`src/rtl/uart_transmitter_if.sv`:
```
// Byte-stream handshake into the UART transmitter.
// master drives tx_data/tx_valid; slave returns tx_ready.
interface uart_transmitter_if;
  logic [7:0] tx_data;
  logic       tx_valid;
  logic       tx_ready;

  modport master (
    output tx_data,
    output tx_valid,
    input  tx_ready
  );

  modport slave (
    input  tx_data,
    input  tx_valid,
    output tx_ready
  );
endinterface

```
`src/rtl/uart_transmitter.sv`:
```
// UART transmitter: small byte FIFO feeding an 8N1-style serializer.
// Ports: clk, reset, s_if (tx_data/tx_valid/tx_ready), tx, tx_busy, tx_done, fifo_count.
module uart_transmitter #(
  parameter int CLKS_PER_BIT = 868,
  parameter int PARITY_EN    = 0,
  parameter int PARITY_ODD   = 0,
  parameter int STOP_BITS    = 1,
  parameter int FIFO_DEPTH   = 4
) (
  input  logic                        clk,
  input  logic                        reset,
  uart_transmitter_if.slave           s_if,
  output logic                        tx,
  output logic                        tx_busy,
  output logic                        tx_done,
  output logic [$clog2(FIFO_DEPTH):0] fifo_count
);

  localparam int AW = $clog2(FIFO_DEPTH);
  localparam int CW = AW + 1;
  localparam int BW =
    (CLKS_PER_BIT > 2) ? $clog2(CLKS_PER_BIT) : 1;

  localparam logic [BW-1:0] BAUD_LAST = BW'(CLKS_PER_BIT - 1);
  localparam logic [BW-1:0] BAUD_ONE  = BW'(1);
  localparam logic [2:0]    STOP_LAST = 3'(STOP_BITS - 1);
  localparam logic [CW-1:0] DEPTH_C   = CW'(FIFO_DEPTH);
  localparam logic [CW-1:0] PTR_ONE   = CW'(1);
  localparam logic          P_EN      = (PARITY_EN != 0);
  localparam logic          P_ODD     = (PARITY_ODD != 0);

  typedef enum logic [2:0] {
    IDLE,
    START,
    DATA,
    PARITY,
    STOP
  } state_t;

  state_t        r_state;
  logic [7:0]    r_mem [FIFO_DEPTH];
  logic [CW-1:0] r_wptr;
  logic [CW-1:0] r_rptr;
  logic [7:0]    r_shift;
  logic          r_par;
  logic [BW-1:0] r_baud;
  logic [2:0]    r_bit;
  logic          r_tx;
  logic          r_busy;
  logic          r_done;

  logic [CW-1:0] w_count;
  logic [7:0]    w_head;
  logic          w_ready;
  logic          w_push;
  logic          w_nonempty;
  logic          w_bit_end;
  logic          w_stop_end;
  logic          w_pop;

  // Pointers carry one extra wrap bit so full and empty differ.
  assign w_count    = r_wptr - r_rptr;
  assign w_ready    = (w_count < DEPTH_C);
  assign w_nonempty = (w_count != '0);
  assign w_push     = s_if.tx_valid && w_ready;
  assign w_head     = r_mem[r_rptr[AW-1:0]];

  assign w_bit_end  = (r_baud == BAUD_LAST);
  assign w_stop_end = (r_state == STOP) && w_bit_end &&
                      (r_bit == STOP_LAST);
  // Pop from idle, or straight out of the last stop bit.
  assign w_pop      = w_nonempty &&
                      ((r_state == IDLE) || w_stop_end);

  assign s_if.tx_ready = w_ready;
  assign fifo_count    = w_count;
  assign tx            = r_tx;
  assign tx_busy       = r_busy;
  assign tx_done       = r_done;

  always_ff @(posedge clk) begin
    if (w_push) begin
      r_mem[r_wptr[AW-1:0]] <= s_if.tx_data;
    end
  end

  always_ff @(posedge clk) begin
    if (reset) begin
      r_wptr <= '0;
      r_rptr <= '0;
    end else begin
      if (w_push) r_wptr <= r_wptr + PTR_ONE;
      if (w_pop)  r_rptr <= r_rptr + PTR_ONE;
    end
  end

  always_ff @(posedge clk) begin
    if (reset) begin
      r_state <= IDLE;
      r_shift <= '0;
      r_par   <= 1'b0;
      r_baud  <= '0;
      r_bit   <= '0;
      r_tx    <= 1'b1;
      r_busy  <= 1'b0;
      r_done  <= 1'b0;
    end else begin
      r_done <= 1'b0;
      unique case (r_state)
        IDLE: begin
          r_tx <= 1'b1;
          if (w_nonempty) begin
            r_shift <= w_head;
            r_par   <= (^w_head) ^ P_ODD;
            r_baud  <= '0;
            r_bit   <= '0;
            r_tx    <= 1'b0;
            r_busy  <= 1'b1;
            r_state <= START;
          end
        end
        START: begin
          if (w_bit_end) begin
            r_baud  <= '0;
            r_bit   <= '0;
            r_tx    <= r_shift[0];
            r_state <= DATA;
          end else begin
            r_baud <= r_baud + BAUD_ONE;
          end
        end
        DATA: begin
          if (w_bit_end) begin
            r_baud <= '0;
            if (r_bit == 3'd7) begin
              r_bit <= '0;
              if (P_EN) begin
                r_tx    <= r_par;
                r_state <= PARITY;
              end else begin
                r_tx    <= 1'b1;
                r_state <= STOP;
              end
            end else begin
              r_bit   <= r_bit + 3'd1;
              r_shift <= {1'b0, r_shift[7:1]};
              r_tx    <= r_shift[1];
            end
          end else begin
            r_baud <= r_baud + BAUD_ONE;
          end
        end
        PARITY: begin
          if (w_bit_end) begin
            r_baud  <= '0;
            r_bit   <= '0;
            r_tx    <= 1'b1;
            r_state <= STOP;
          end else begin
            r_baud <= r_baud + BAUD_ONE;
          end
        end
        STOP: begin
          if (w_bit_end) begin
            r_baud <= '0;
            if (r_bit == STOP_LAST) begin
              r_done <= 1'b1;
              r_bit  <= '0;
              if (w_nonempty) begin
                r_shift <= w_head;
                r_par   <= (^w_head) ^ P_ODD;
                r_tx    <= 1'b0;
                r_state <= START;
              end else begin
                r_tx    <= 1'b1;
                r_busy  <= 1'b0;
                r_state <= IDLE;
              end
            end else begin
              r_bit <= r_bit + 3'd1;
            end
          end else begin
            r_baud <= r_baud + BAUD_ONE;
          end
        end
        default: begin
          r_tx    <= 1'b1;
          r_busy  <= 1'b0;
          r_state <= IDLE;
        end
      endcase
    end
  end

endmodule
```
`src/flat_wrapper.sv`:
```
// flat-port wrapper written by rule: the top's interface ports become plain ports
module uart_transmitter_flat 
#(
  parameter int CLKS_PER_BIT = 868,
  parameter int PARITY_EN    = 0,
  parameter int PARITY_ODD   = 0,
  parameter int STOP_BITS    = 1,
  parameter int FIFO_DEPTH   = 4
)
  (clk, reset, tx, tx_busy, tx_done, fifo_count, s_if_tx_data, s_if_tx_valid, s_if_tx_ready);
  uart_transmitter_if s_if_i ();
  input  logic clk;
  input  logic reset;
  output logic tx;
  output logic tx_busy;
  output logic tx_done;
  output logic [$clog2(FIFO_DEPTH):0] fifo_count;
  input wire logic [$bits(s_if_i.tx_data)-1:0] s_if_tx_data;
  input wire logic [$bits(s_if_i.tx_valid)-1:0] s_if_tx_valid;
  output wire logic [$bits(s_if_i.tx_ready)-1:0] s_if_tx_ready;
  assign s_if_i.tx_data = s_if_tx_data;
  assign s_if_i.tx_valid = s_if_tx_valid;
  assign s_if_tx_ready = s_if_i.tx_ready;
  uart_transmitter #(.CLKS_PER_BIT(CLKS_PER_BIT), .PARITY_EN(PARITY_EN), .PARITY_ODD(PARITY_ODD), .STOP_BITS(STOP_BITS), .FIFO_DEPTH(FIFO_DEPTH)) u_core (.clk(clk), .reset(reset), .s_if(s_if_i), .tx(tx), .tx_busy(tx_busy), .tx_done(tx_done), .fifo_count(fifo_count));
endmodule
```
`config.mk`:
```
export PLATFORM = asap7
export DESIGN_NAME = uart_transmitter_flat
export DESIGN_NICKNAME = d
export VERILOG_FILES = /design/src/rtl/uart_transmitter_if.sv /design/src/rtl/uart_transmitter.sv /design/src/flat_wrapper.sv
export SDC_FILE = /design/constraint.sdc
export NUM_CORES = 1
export LEC_CHECK = 0
export ABC_CLOCK_PERIOD_IN_PS = 480
export BUFFER_PORTS_ARGS = -buffer_cell BUFx2_ASAP7_75t_R
export CORE_MARGIN = 1
export CORE_UTILIZATION = 55
export CORNER = WC
export CTS_BUF_LIST = BUFx16f_ASAP7_75t_R
export DETAILED_ROUTE_END_ITERATION = 12
export PLACE_DENSITY = 0.87
export SETUP_SLACK_MARGIN = 20.0
export SKIP_LAST_GASP = 1
export SYNTH_ARGS = -nofsm -noshare
export SYNTH_HDL_FRONTEND = slang
export SYNTH_SLANG_ARGS = --single-unit
export TNS_END_PERCENT = 1
```
`constraint.sdc`:
```
# times in ps, capacitances in fF
create_clock -name clk -period 480 [get_ports clk]
set_input_delay 0 -clock clk [delete_from_list [all_inputs] [get_ports clk]]
set_output_delay 0 -clock clk [all_outputs]
set_load 0.5 [all_outputs]
```
==> results of run 1 <==
==> registers in the layout, summed over array words and instances, names as in the netlist, named ones only <==
register / count
u_core.r_mem: 32
u_core.r_baud: 10
u_core.r_shift: 8
u_core.r_bit: 3
u_core.r_rptr: 3
u_core.r_state: 3
u_core.r_wptr: 3
u_core.tx: 1
u_core.tx_busy: 1
u_core.tx_done: 1
==> through the flow <==
step / setup TNS [ps] / util / instances / setup WS (ps)
3_5_place_dp: -1686 / 0.600 / 491 / -48.3
5_1_grt: -2277 / 0.654 / 522 / -52.6
6_report: -1330 / 0.654 / 522 / -35.0
4_1_cts: -1440 / 0.654 / 522 / -38.4
2_1_floorplan: -2643 / - / 393 / -74.2
3_3_place_gp: -1258 / 0.600 / 491 / -36.2
==> cell usage after synthesis, types with 2 or more instances <==
cell type   n
DFFHQNx1   67
NAND2x1    58
INVx1      49
OA21x2     45
OA211x2    27
OR3x1      20
NOR2x1     17
AND3x1     13
AO21x1     11
BUFx2      11
AND2x2     10
BUFx3       7
XNOR2x2     7
OAI21x1     6
OR4x1       6
BUFx6f      5
AND5x1      4
AND4x1      3
XOR2x2      3
AND2x4      2
AO31x2      2
AO32x1      2
AOI21x1     2
OR2x2       2
OR2x4       2
==> power groups by stage <==
stage | clock network (mW) | registers [mW] | logic [mW]
2_1_floorplan | 0 | 0.261 | 0.361
3_3_place_gp | 0 | 0.264 | 0.407
3_5_place_dp | 0 | 0.265 | 0.413
4_1_cts | 0.177 | 0.262 | 0.431
5_1_grt | 0.181 | 0.265 | 0.452
6_report | 0.176 | 0.262 | 0.431
==> cells by family (layout without fill, tap and decap cells) <==
| logic type | after synthesis | count (layout) | share of synthesized area |
|---|---|---|---|
| AO/OA/AOI/OAI | 98 | 99 | 0.215 |
| XOR/XNOR | 11 | 11 | 0.0355 |
| adder cells (fa/ha/maj) | 1 | 1 | 0.00408 |
| buffers and inverters | 74 | 132 | 0.0929 |
| flip-flops | 67 | 67 | 0.390 |
| AND/OR/NAND/NOR | 142 | 142 | 0.262 |
==> how the worst max path moves through the flow <==
stage / cells past startpoint / from / slack (ps) / endpoint
final: 10 / u_core.r_rptr[0] / -35 / u_core.r_baud[6]
after detailed placement: 10 / u_core.r_rptr[0] / -48 / u_core.r_shift[1]
after floorplan: 10 / u_core.r_rptr[0] / -74 / u_core.r_rptr[2]
after global placement: 10 / u_core.r_rptr[0] / -36 / u_core.r_shift[2]
after global routing: 11 / u_core.r_rptr[0] / -53 / u_core.r_mem[3][0]
after CTS: 11 / u_core.r_rptr[0] / -38 / u_core.r_mem[3][0]
==> layout make-up <==
cell class	count	area, um2	area share
Multi-Input combinational cell	253	26.0	0.442
Sequential cell	67	19.6	0.333
Timing Repair Buffer	66	5.26	0.0896
Tap cell	70	2.04	0.0347
Inverter	50	2.25	0.0382
Clock buffer	10	3.21	0.0546
Clock inverter	6	0.452	0.00769
==> timing repair <==
action,4_1_cts,5_1_grt
setup buffers,4,0
endpoints found under the setup margin,63,65
pin swaps,9,3
gates resized for setup,2,0
hold endpoints to repair,33,0
hold buffers,9,0
gates cloned,2,0
==> metal layers <==
layer | part of all wire | vias up | track usage | wire length [um]
M5 | 0.030 | 0 | 0.0310 | 25
M6 | 0 | 0 | 0 | 0
M2 | 0.39 | 1811 | 0.175 | 325
M7 | 0 | - | 0 | 0
M4 | 0.068 | 27 | 0.0194 | 57
M3 | 0.52 | 149 | 0.172 | 435
M1 | - | 1421 | - | -
==> worst reg2reg max path: cells and delay by family, from the launching register on <==
kind                     cells  stage delay, ps
AO/OA/AOI/OAI                2              80
XOR/XNOR                     2             118
adder cells (fa/ha/maj)      1              44
buffers and inverters        2              63
flip-flops                   1              79
AND/OR/NAND/NOR              3             107
==> run metrics, run 1 <==
Final HPWL DP=586 um; gr usage total=0.0820; GRT overflow=0; number of H-tree levels=3; WP data arrival=557 ps; failing checks=negative setup slack; Synth Flop Type=DFFHQNx1; hold wc startpoint=s_if_tx_data[4]; CP max FO=6; Worst Hold Path Cells=3; Async SR Flop Fraction=0; clk sinks=67; Post-layout nets=459; routed vias=3408; share of layout cells above drive strength 1=0.412; cells on worst reg2reg path=10; peak supply drop=4.27 mV; P_int=0.583 mW; FF+latch count, synth=67; CP top delay family=XOR/XNOR gates; Rows=35; Total Routed Length=843 um; Req. time, crit path=522 ps; PortBufs=17; Die Span X=11.5 um; count of cell types in the netlist=37; DR pass1 iterations=4; Worst Hold Class=input pin to register; DR iter-0 viols=53; r2r startpoint=u_core.r_rptr[0]; die footprint=133 um2; GP Congestion=0.578; Seq/Total Area, Yosys=0.390; most common cell after layout, fill and taps aside=DFFHQNx1; first-pass GRT wire length=1460 um; CP max-delay cell=DFFHQNx1; WP buf/inv=2; via/cell ratio=6.53; CTS Buffer Depth=2; min Tclk post-route=515 ps; synth warn=1; synth-to-layout area growth=17.4%; TritonCTS buffer count=9; DRC=0; clock slew at reported path FFs=16 ps; Reg-to-Reg End=u_core.r_baud[6]; maxcap violations=0; slowest stage delay, CP=79 ps; Fmax=1940 MHz; Initial Utilization=0.557; CTS Root Cell=BUFx16f; Synth top area share=0.390; endpoints failing setup=57; Least-Margin Pin Slew=149 ps; wire per inst=1.61 um; vias in the first global route=3393; dominant cell type by area after synthesis=DFFHQNx1; Combinational Power Share=0.496; Crit Path Category=register to register; WHS Endpoint=u_core.r_mem[2][4]; Core Box Area=89.8 um2; Die Y-Extent=11.5 um; Fin Hold WS=4.99 ps; top-level port count=18; switching share of power=0.328; largest net degree at the start of global routing=33; PwrDens=14800 nW/um2; Final period util=1.07; crit end category=register; RSZ-0062 raised after global routing=true; r2r setup slk=-35 ps; slew margin rel.=0.535; Critical Path, Cell by Cell=INVx1, NAND2x1, FAx1, XNOR2x1, XNOR2x2, BUFx3, OA21x2, AO21x1, NOR2x1, AND3x1; leading cell types in the layout, fill and taps excluded=DFFHQNx1 (66), NAND2x1 (58), BUFx2 (53), INVx1 (50), OA21x2 (45); Final Slew Violations=0; overall power=0.869 mW; Leak=740 nW; Cells after Synth=393; Psw=0.285 mW; fin worst setup slack=-35.0 ps; Syn Nets=405; Final ANT Viol Nets=0; final setup skew=5.62 ps; ant diodes=0; endpoints failing hold=0; status=complete, but fails checks; Worst setup SP type=register; clock latency on the worst-skew pair=66 ps; Mapped Area=50.1 um2; Mapped Avg Cell Area=0.127 um2; DP Area=53.9 um2; clock power share=0.202; post-route cell area=58.7 um2; synth top area cells=DFFHQNx1 (39%), NAND2x1 (10%), OA21x2 (9.2%); Reg power frac=0.302; FILL cells=415; CTS tree=done
(Power assumes the default switching activity.)
==> run 2, diff against run 1 <==
--- a/config.mk
+++ b/config.mk
@@ -7,11 +7,12 @@
 export LEC_CHECK = 0
 export ABC_CLOCK_PERIOD_IN_PS = 480
 export BUFFER_PORTS_ARGS = -buffer_cell BUFx2_ASAP7_75t_R
-export CORE_MARGIN = 1
+export CORE_MARGIN = 2
 export CORE_UTILIZATION = 55
 export CORNER = WC
 export CTS_BUF_LIST = BUFx16f_ASAP7_75t_R
 export DETAILED_ROUTE_END_ITERATION = 12
+export MAX_ROUTING_LAYER = M5
 export PLACE_DENSITY = 0.87
 export SETUP_SLACK_MARGIN = 20.0
 export SKIP_LAST_GASP = 1
==> run 2 against run 1 <==
Against the previous run:
- the flow still finishes with violations (negative setup slack)
- sequential share of layout area down 0.16 points
- register-to-register slack worse by 3 ps
- sequential cell count unchanged
- non-clock buffer count down 1
- first-iteration DRC count up 5.7%
- hold slack better by 0.32 ps
- via count up 0.76%
- setup slack worse by 3.3 ps
- die area up 38%
- final cell count down 0.77%
- largest power group unchanged
==> run metrics, run 2 (synthesis gave the netlist of run 1 again) <==
post-route insts no fill=518 (was 522); Final HPWL DP=611 um (was 586 um); Initial Utilization=0.577 (was 0.557); CTS Buffer Depth=2 (unchanged); first-pass GRT wire length=1430 um (was 1460 um); pre-CTS setup slack=-52.6 ps (was -48.3 ps); Worst Hold Path Cells=3 (unchanged); Core Box Area=86.8 um2 (was 89.8 um2); Fin Setup TNS=-1321 ps (was -1330 ps); vias in the first global route=3252 (was 3393); clock slew at reported path FFs=16 ps (about the same); most common cell after layout, fill and taps aside=DFFHQNx1 (unchanged); TritonCTS buffer count=9 (unchanged); WHS Endpoint=u_core.r_mem[1][4] (was u_core.r_mem[2][4]); PwrDens=14900 nW/um2 (was 14800 nW/um2); CP startpoint=u_core.r_rptr[0] (unchanged); min Tclk post-route=518 ps (was 515 ps); gr usage total=0.0764 (was 0.0820); DRC=0 (unchanged); Post-layout nets=457 (was 459); area of the multi-input gates=25.9 um2 (was 26.0 um2); PortBufs=17 (unchanged); Reg-to-Reg End=u_core.r_shift[7] (was u_core.r_baud[6]); RSZ-0062 raised after global routing=true (unchanged); GRT overflow=0 (unchanged); status=complete, but fails checks (unchanged); peak supply drop=4.71 mV (was 4.27 mV); ant diodes=0 (unchanged); largest net degree at the start of global routing=33 (unchanged); wire per inst=1.65 um (was 1.61 um); hold wc startpoint=s_if_tx_data[4] (unchanged); r2r setup slk=-38 ps (was -35 ps); placed instance count=490 (was 491); GP Congestion=0.652 (was 0.578); Req. time, crit path=524 ps (was 522 ps); fin worst setup slack=-38.2 ps (was -35.0 ps); M2 Wirelength=342 um (was 325 um); clk sinks=67 (unchanged); cells on worst reg2reg path=10 (unchanged); post-route cell area=59.0 um2 (was 58.7 um2); DP Area=53.9 um2 (about the same); r2r startpoint=u_core.r_rptr[0] (unchanged); final setup skew=4.95 ps (was 5.62 ps); DR pass1 iterations=4 (unchanged); failing checks=negative setup slack (unchanged); Rows=34 (was 35); routed wl M4=71 um (was 57 um); Post-CTS Resized=0 (was 2); routed vias=3434 (was 3408); Worst setup SP type=register (unchanged); share of layout cells above drive strength 1=0.411 (was 0.412); Final period util=1.08 (was 1.07); P_int=0.589 mW (was 0.583 mW); Largest register FFs=32 (unchanged); Die Span X=13.5 um (was 11.5 um); maxcap violations=0 (unchanged); synth-to-layout area growth=17.9% (was 17.4%); FILL cells=406 (was 415); Reg area=19.6 um2 (unchanged); slew margin rel.=0.534 (was 0.535); crit end category=register (unchanged); switching share of power=0.328 (about the same); clock power share=0.217 (was 0.202); die footprint=183 um2 (was 133 um2); CTS Root Cell=BUFx16f (unchanged); Reg power frac=0.296 (was 0.302); top-level port count=18 (unchanged); endpoints failing hold=0 (unchanged); Leak=745 nW (was 740 nW); Die Y-Extent=13.5 um (was 11.5 um); WP data arrival=562 ps (was 557 ps); via/cell ratio=6.63 (was 6.53); CTS tree=done (unchanged); Crit Path Category=register to register (unchanged); Total Routed Length=853 um (was 843 um); Fin Hold WS=5.31 ps (was 4.99 ps); Combinational Power Share=0.487 (was 0.496); Psw=0.288 mW (was 0.285 mW); Fmax=1930 MHz (was 1940 MHz); leading cell types in the layout, fill and taps excluded=DFFHQNx1 (66), NAND2x1 (58), BUFx2 (53), INVx1 (49), OA21x2 (45) (was DFFHQNx1 (66), NAND2x1 (58), BUFx2 (53), INVx1 (50), OA21x2 (45)); M3 wire len=417 um (was 435 um); Least-Margin Pin Slew=149 ps (about the same); Final ANT Viol Nets=0 (unchanged); Worst Hold Class=input pin to register (unchanged); DR iter-0 viols=56 (was 53); clock latency on the worst-skew pair=65 ps (was 66 ps); CP max FO=11 (was 6); endpoints failing setup=59 (was 57); Final Slew Violations=0 (unchanged); number of H-tree levels=3 (unchanged)
run 2: cell type report:
type | count | share of cell area
multi-input combinational | 252 | 0.438
sequential | 67 | 0.331
timing repair buffer | 65 | 0.0877
clock buffer | 11 | 0.0598
inverter | 50 | 0.0380
tap | 68 | 0.0336
clock inverter | 5 | 0.0114
run 2: timing repair:
item | CTS | global route
gates cloned | 0 | 0
pin swaps | 3 | 0
setup buffers | 3 | 0
hold endpoints to repair | 33 | 0
setup endpoints to repair | 66 | 66
hold buffers | 9 | 0
run 2: worst max-delay path, cell delays in order (launching register included):
cell	delay, ps
DFFHQNx1	78
INVx1	26
NAND2x1	21
FAx1	44
XNOR2x1	45
XNOR2x2	74
OA21x2	42
OA211x2	67
BUFx2	46
NOR3x1	23
AO21x1	30
run 2: layer usage:
metal	global-route usage	vias up	share of wire
M1	-	1414	-
M2	0.127	1853	0.40
M3	0.118	145	0.49
M4	0.0210	22	0.083
M5	0.0183	0	0.025
M6	-	0	0
M7	-	-	0
run 2: power by group through the flow:
stage	Clock [mW]	Sequential, mW	Combinational [mW]
2_1_floorplan	0	0.261	0.361
3_3_place_gp	0	0.262	0.408
3_5_place_dp	0	0.263	0.415
4_1_cts	0.191	0.260	0.427
5_1_grt	0.196	0.263	0.447
6_report	0.191	0.260	0.428
run 2: worst max-delay path by stage:
| stage | end | slack, ps | depth (start not counted) |
|---|---|---|---|
| final | u_core.r_shift[7] | -38 | 10 |
| after global routing | u_core.r_baud[6] | -58 | 10 |
| after CTS | u_core.r_shift[7] | -40 | 10 |
| after detailed placement | u_core.r_shift[2] | -53 | 10 |
| after global placement | u_core.r_shift[5] | -39 | 10 |
| after floorplan | u_core.r_rptr[2] | -74 | 10 |
run 2: stage by stage:
| stage | utilization | total power [mW] |
|---|---|---|
| after floorplan | - | 0.622 |
| after global placement | 0.622 | 0.671 |
| after detailed placement | 0.622 | 0.677 |
| after global routing | 0.680 | 0.906 |
| final | 0.680 | 0.878 |
| after CTS | 0.680 | 0.878 |
==> run 3, diff against run 2 <==
--- a/config.mk
+++ b/config.mk
@@ -5,7 +5,7 @@
 export SDC_FILE = /design/constraint.sdc
 export NUM_CORES = 1
 export LEC_CHECK = 0
-export ABC_CLOCK_PERIOD_IN_PS = 480
+export ABC_CLOCK_PERIOD_IN_PS = 660
 export BUFFER_PORTS_ARGS = -buffer_cell BUFx2_ASAP7_75t_R
 export CORE_MARGIN = 2
 export CORE_UTILIZATION = 55
@@ -13,7 +13,7 @@
 export CTS_BUF_LIST = BUFx16f_ASAP7_75t_R
 export DETAILED_ROUTE_END_ITERATION = 12
 export MAX_ROUTING_LAYER = M5
-export PLACE_DENSITY = 0.87
+export PLACE_DENSITY = 0.85
 export SETUP_SLACK_MARGIN = 20.0
 export SKIP_LAST_GASP = 1
 export SYNTH_ARGS = -nofsm -noshare
==> constraint.sdc (replaced) <==
# times in ps, capacitances in fF
create_clock -name clk -period 660 [get_ports clk]
set_input_delay 0 -clock clk [delete_from_list [all_inputs] [get_ports clk]]
set_output_delay 0 -clock clk [all_outputs]
set_load 0.5 [all_outputs]
==> run 3 against run 2 <==
Against the previous run:
- the flow now finishes without violations
- clock power shrank 24%
- via count shrank 4.1%
- highest routed layer unchanged
- clock skew grew 0.30 ps
- clock-buffer cell count grew 1
- sequential cell count is the same
- cell area shrank 5.0%
- critical path depth is the same
- sequential power shrank 24%
- first-iteration DRC count shrank 1.8%
- global-route usage is essentially flat
==> run metrics, run 3 (synthesis gave the netlist of run 1 again) <==
GRT overflow=0 (unchanged); Fin Hold WS=5.26 ps (was 5.31 ps); Total Routed Length=839 um (was 853 um); slew margin rel.=0.325 (was 0.534); P_int=0.408 mW (was 0.589 mW); most common cell after layout, fill and taps aside=DFFHQNx1 (unchanged); Fmax=1680 MHz (was 1930 MHz); pre-CTS setup slack=68.3 ps (was -52.6 ps); M3 wire len=407 um (was 417 um); Critical Path, Cell by Cell=INVx1, NAND2x1, FAx1, XNOR2x1, XNOR2x2, INVx5, NAND2x2, OR3x1, NAND2x1, OA21x2 (was INVx1, NAND2x1, FAx1, XNOR2x1, XNOR2x2, OA21x2, OA211x2, BUFx2, NOR3x1, AO21x1); WP data arrival=638 ps (was 562 ps); top-level port count=18 (unchanged); CP dominant cell by count=NAND2x1; overall power=0.609 mW (was 0.878 mW); crit end category=register (unchanged); CTS Root Cell=BUFx16f (unchanged); DRC=0 (unchanged); CTS Buffer Depth=2 (unchanged); Core Box Area=86.8 um2 (unchanged); Req. time, crit path=704 ps (was 524 ps); Least-Margin Pin Slew=216 ps (was 149 ps); clock slew at reported path FFs=17 ps (was 16 ps); number of H-tree levels=3 (unchanged); status=complete, no violations (was complete, but fails checks); DR iter-0 viols=55 (was 56); largest net degree at the start of global routing=33 (unchanged); CP max FO=16 (was 11); min Tclk post-route=594 ps (was 518 ps); Rows=34 (unchanged); routed vias=3294 (was 3434); Initial Utilization=0.577 (unchanged); Die Span X=13.5 um (unchanged); Post-layout nets=422 (was 457); clk sinks=67 (unchanged); Reg power frac=0.325 (was 0.296); clock latency on the worst-skew pair=66 ps (was 65 ps); synth-to-layout area growth=12.0% (was 17.9%); Psw=0.200 mW (was 0.288 mW); vias in the first global route=3023 (was 3252); endpoints failing hold=0 (unchanged); Final Util=0.646 (was 0.680); peak supply drop=3.52 mV (was 4.71 mV); Fin Setup TNS=0 ps (was -1321 ps); Final period util=0.900 (was 1.08); wire per inst=1.74 um (was 1.65 um); leading cell types in the layout, fill and taps excluded=DFFHQNx1 (66), NAND2x1 (58), INVx1 (49), OA21x2 (45), BUFx2 (30) (was DFFHQNx1 (66), NAND2x1 (58), BUFx2 (53), INVx1 (49), OA21x2 (45)); die footprint=183 um2 (unchanged); Combinational Power Share=0.434 (was 0.487); Final Slew Violations=0 (unchanged); gr usage total=0.0763 (was 0.0764); Worst Hold Class=input pin to register (unchanged); PwrDens=10900 nW/um2 (was 14900 nW/um2); slowest stage delay, CP=115 ps (was 78 ps); fin worst setup slack=66.2 ps (was -38.2 ps); Crit Path Category=register to register (unchanged); endpoints failing setup=0 (was 59); post-route cell area=56.1 um2 (was 59.0 um2); PortBufs=17 (unchanged); GP Congestion=0.628 (was 0.652); CTS tree=done (unchanged); M2 Wirelength=334 um (was 342 um); post-route insts no fill=483 (was 518); DP Area=51.2 um2 (was 53.9 um2); final setup skew=5.25 ps (was 4.95 ps); post-CTS setup repair buffer count=0 (was 3); clock power share=0.240 (was 0.217); FILL cells=434 (was 406); via/cell ratio=6.82 (was 6.63); DR pass1 iterations=2 (was 4); maxcap violations=0 (unchanged); Final HPWL DP=587 um (was 611 um); Largest register FFs=32 (unchanged); Die Y-Extent=13.5 um (unchanged); Worst setup SP type=register (unchanged); TritonCTS buffer count=9 (unchanged); share of layout cells above drive strength 1=0.361 (was 0.411); routed wl M4=75 um (was 71 um); CP max-delay cell=OR3x1 (was DFFHQNx1); Final ANT Viol Nets=0 (unchanged); placed instance count=458 (was 490); RSZ-0062 raised after global routing=false (was true); Leak=691 nW (was 745 nW); ant diodes=0 (unchanged); switching share of power=0.329 (was 0.328); first-pass GRT wire length=1400 um (was 1430 um)
==> run 3: changes by cell type in the layout (fill, tap and decap cells not counted), sizes merged <==
cell     delta
BUF        -34
CKINVDC     -1
==> run 3: worst paths after layout <==
check / from / end / slack (ps) / cells past startpoint
worst max-delay path: u_core.r_rptr[0] / u_core.r_mem[2][5] / 66 / 10
worst min-delay path: s_if_tx_data[5] / u_core.r_mem[1][5] / 5 / 3
worst max register to register: u_core.r_rptr[0] / u_core.r_mem[2][5] / 66 / 10
worst min register to register: u_core.r_mem[3][4] / u_core.r_mem[3][4] / 98 / 2
==> run 3: power by group through the flow <==
stage	registers, mW	clock network, mW	logic, mW
2_1_floorplan	0.190	0	0.260
5_1_grt	0.201	0.151	0.278
4_1_cts	0.198	0.147	0.265
3_5_place_dp	0.200	0	0.262
3_3_place_gp	0.200	0	0.258
6_report	0.198	0.146	0.264
==> run 3: layout make-up <==
| type | count | area [um2] | area share |
|---|---|---|---|
| repair buffers | 30 | 2.19 | 0.0390 |
| inverters | 50 | 2.25 | 0.0400 |
| clock buffers | 12 | 3.85 | 0.0686 |
| multi-input cells | 252 | 25.9 | 0.461 |
| flip-flops and latches | 67 | 19.6 | 0.349 |
| well taps | 68 | 1.98 | 0.0354 |
| clock inverters | 4 | 0.394 | 0.00702 |
==> run 3: routing by layer <==
layer / part of all wire / vias up / track usage
M2: 0.40 / 1756 / 0.133
M1: - / 1344 / -
M3: 0.49 / 171 / 0.114
M7: 0 / - / -
M6: 0 / 0 / -
M5: 0.025 / 0 / 0.0204
M4: 0.089 / 23 / 0.0186
==> run 3: critical path: cells and delay by family (launching register included) <==
family          cells  cell delay [ps]
simple gates        4              203
fa+ha+maj           1               50
buf+inv             2               56
compound gates      1               39
xor+xnor            2              119
flops               1              100
==> run 3: timing repair <==
action,CTS,global route
hold buffers,9,0
endpoints found under the setup margin,0,0
endpoints found under the hold margin,33,0
gates resized for setup,0,0
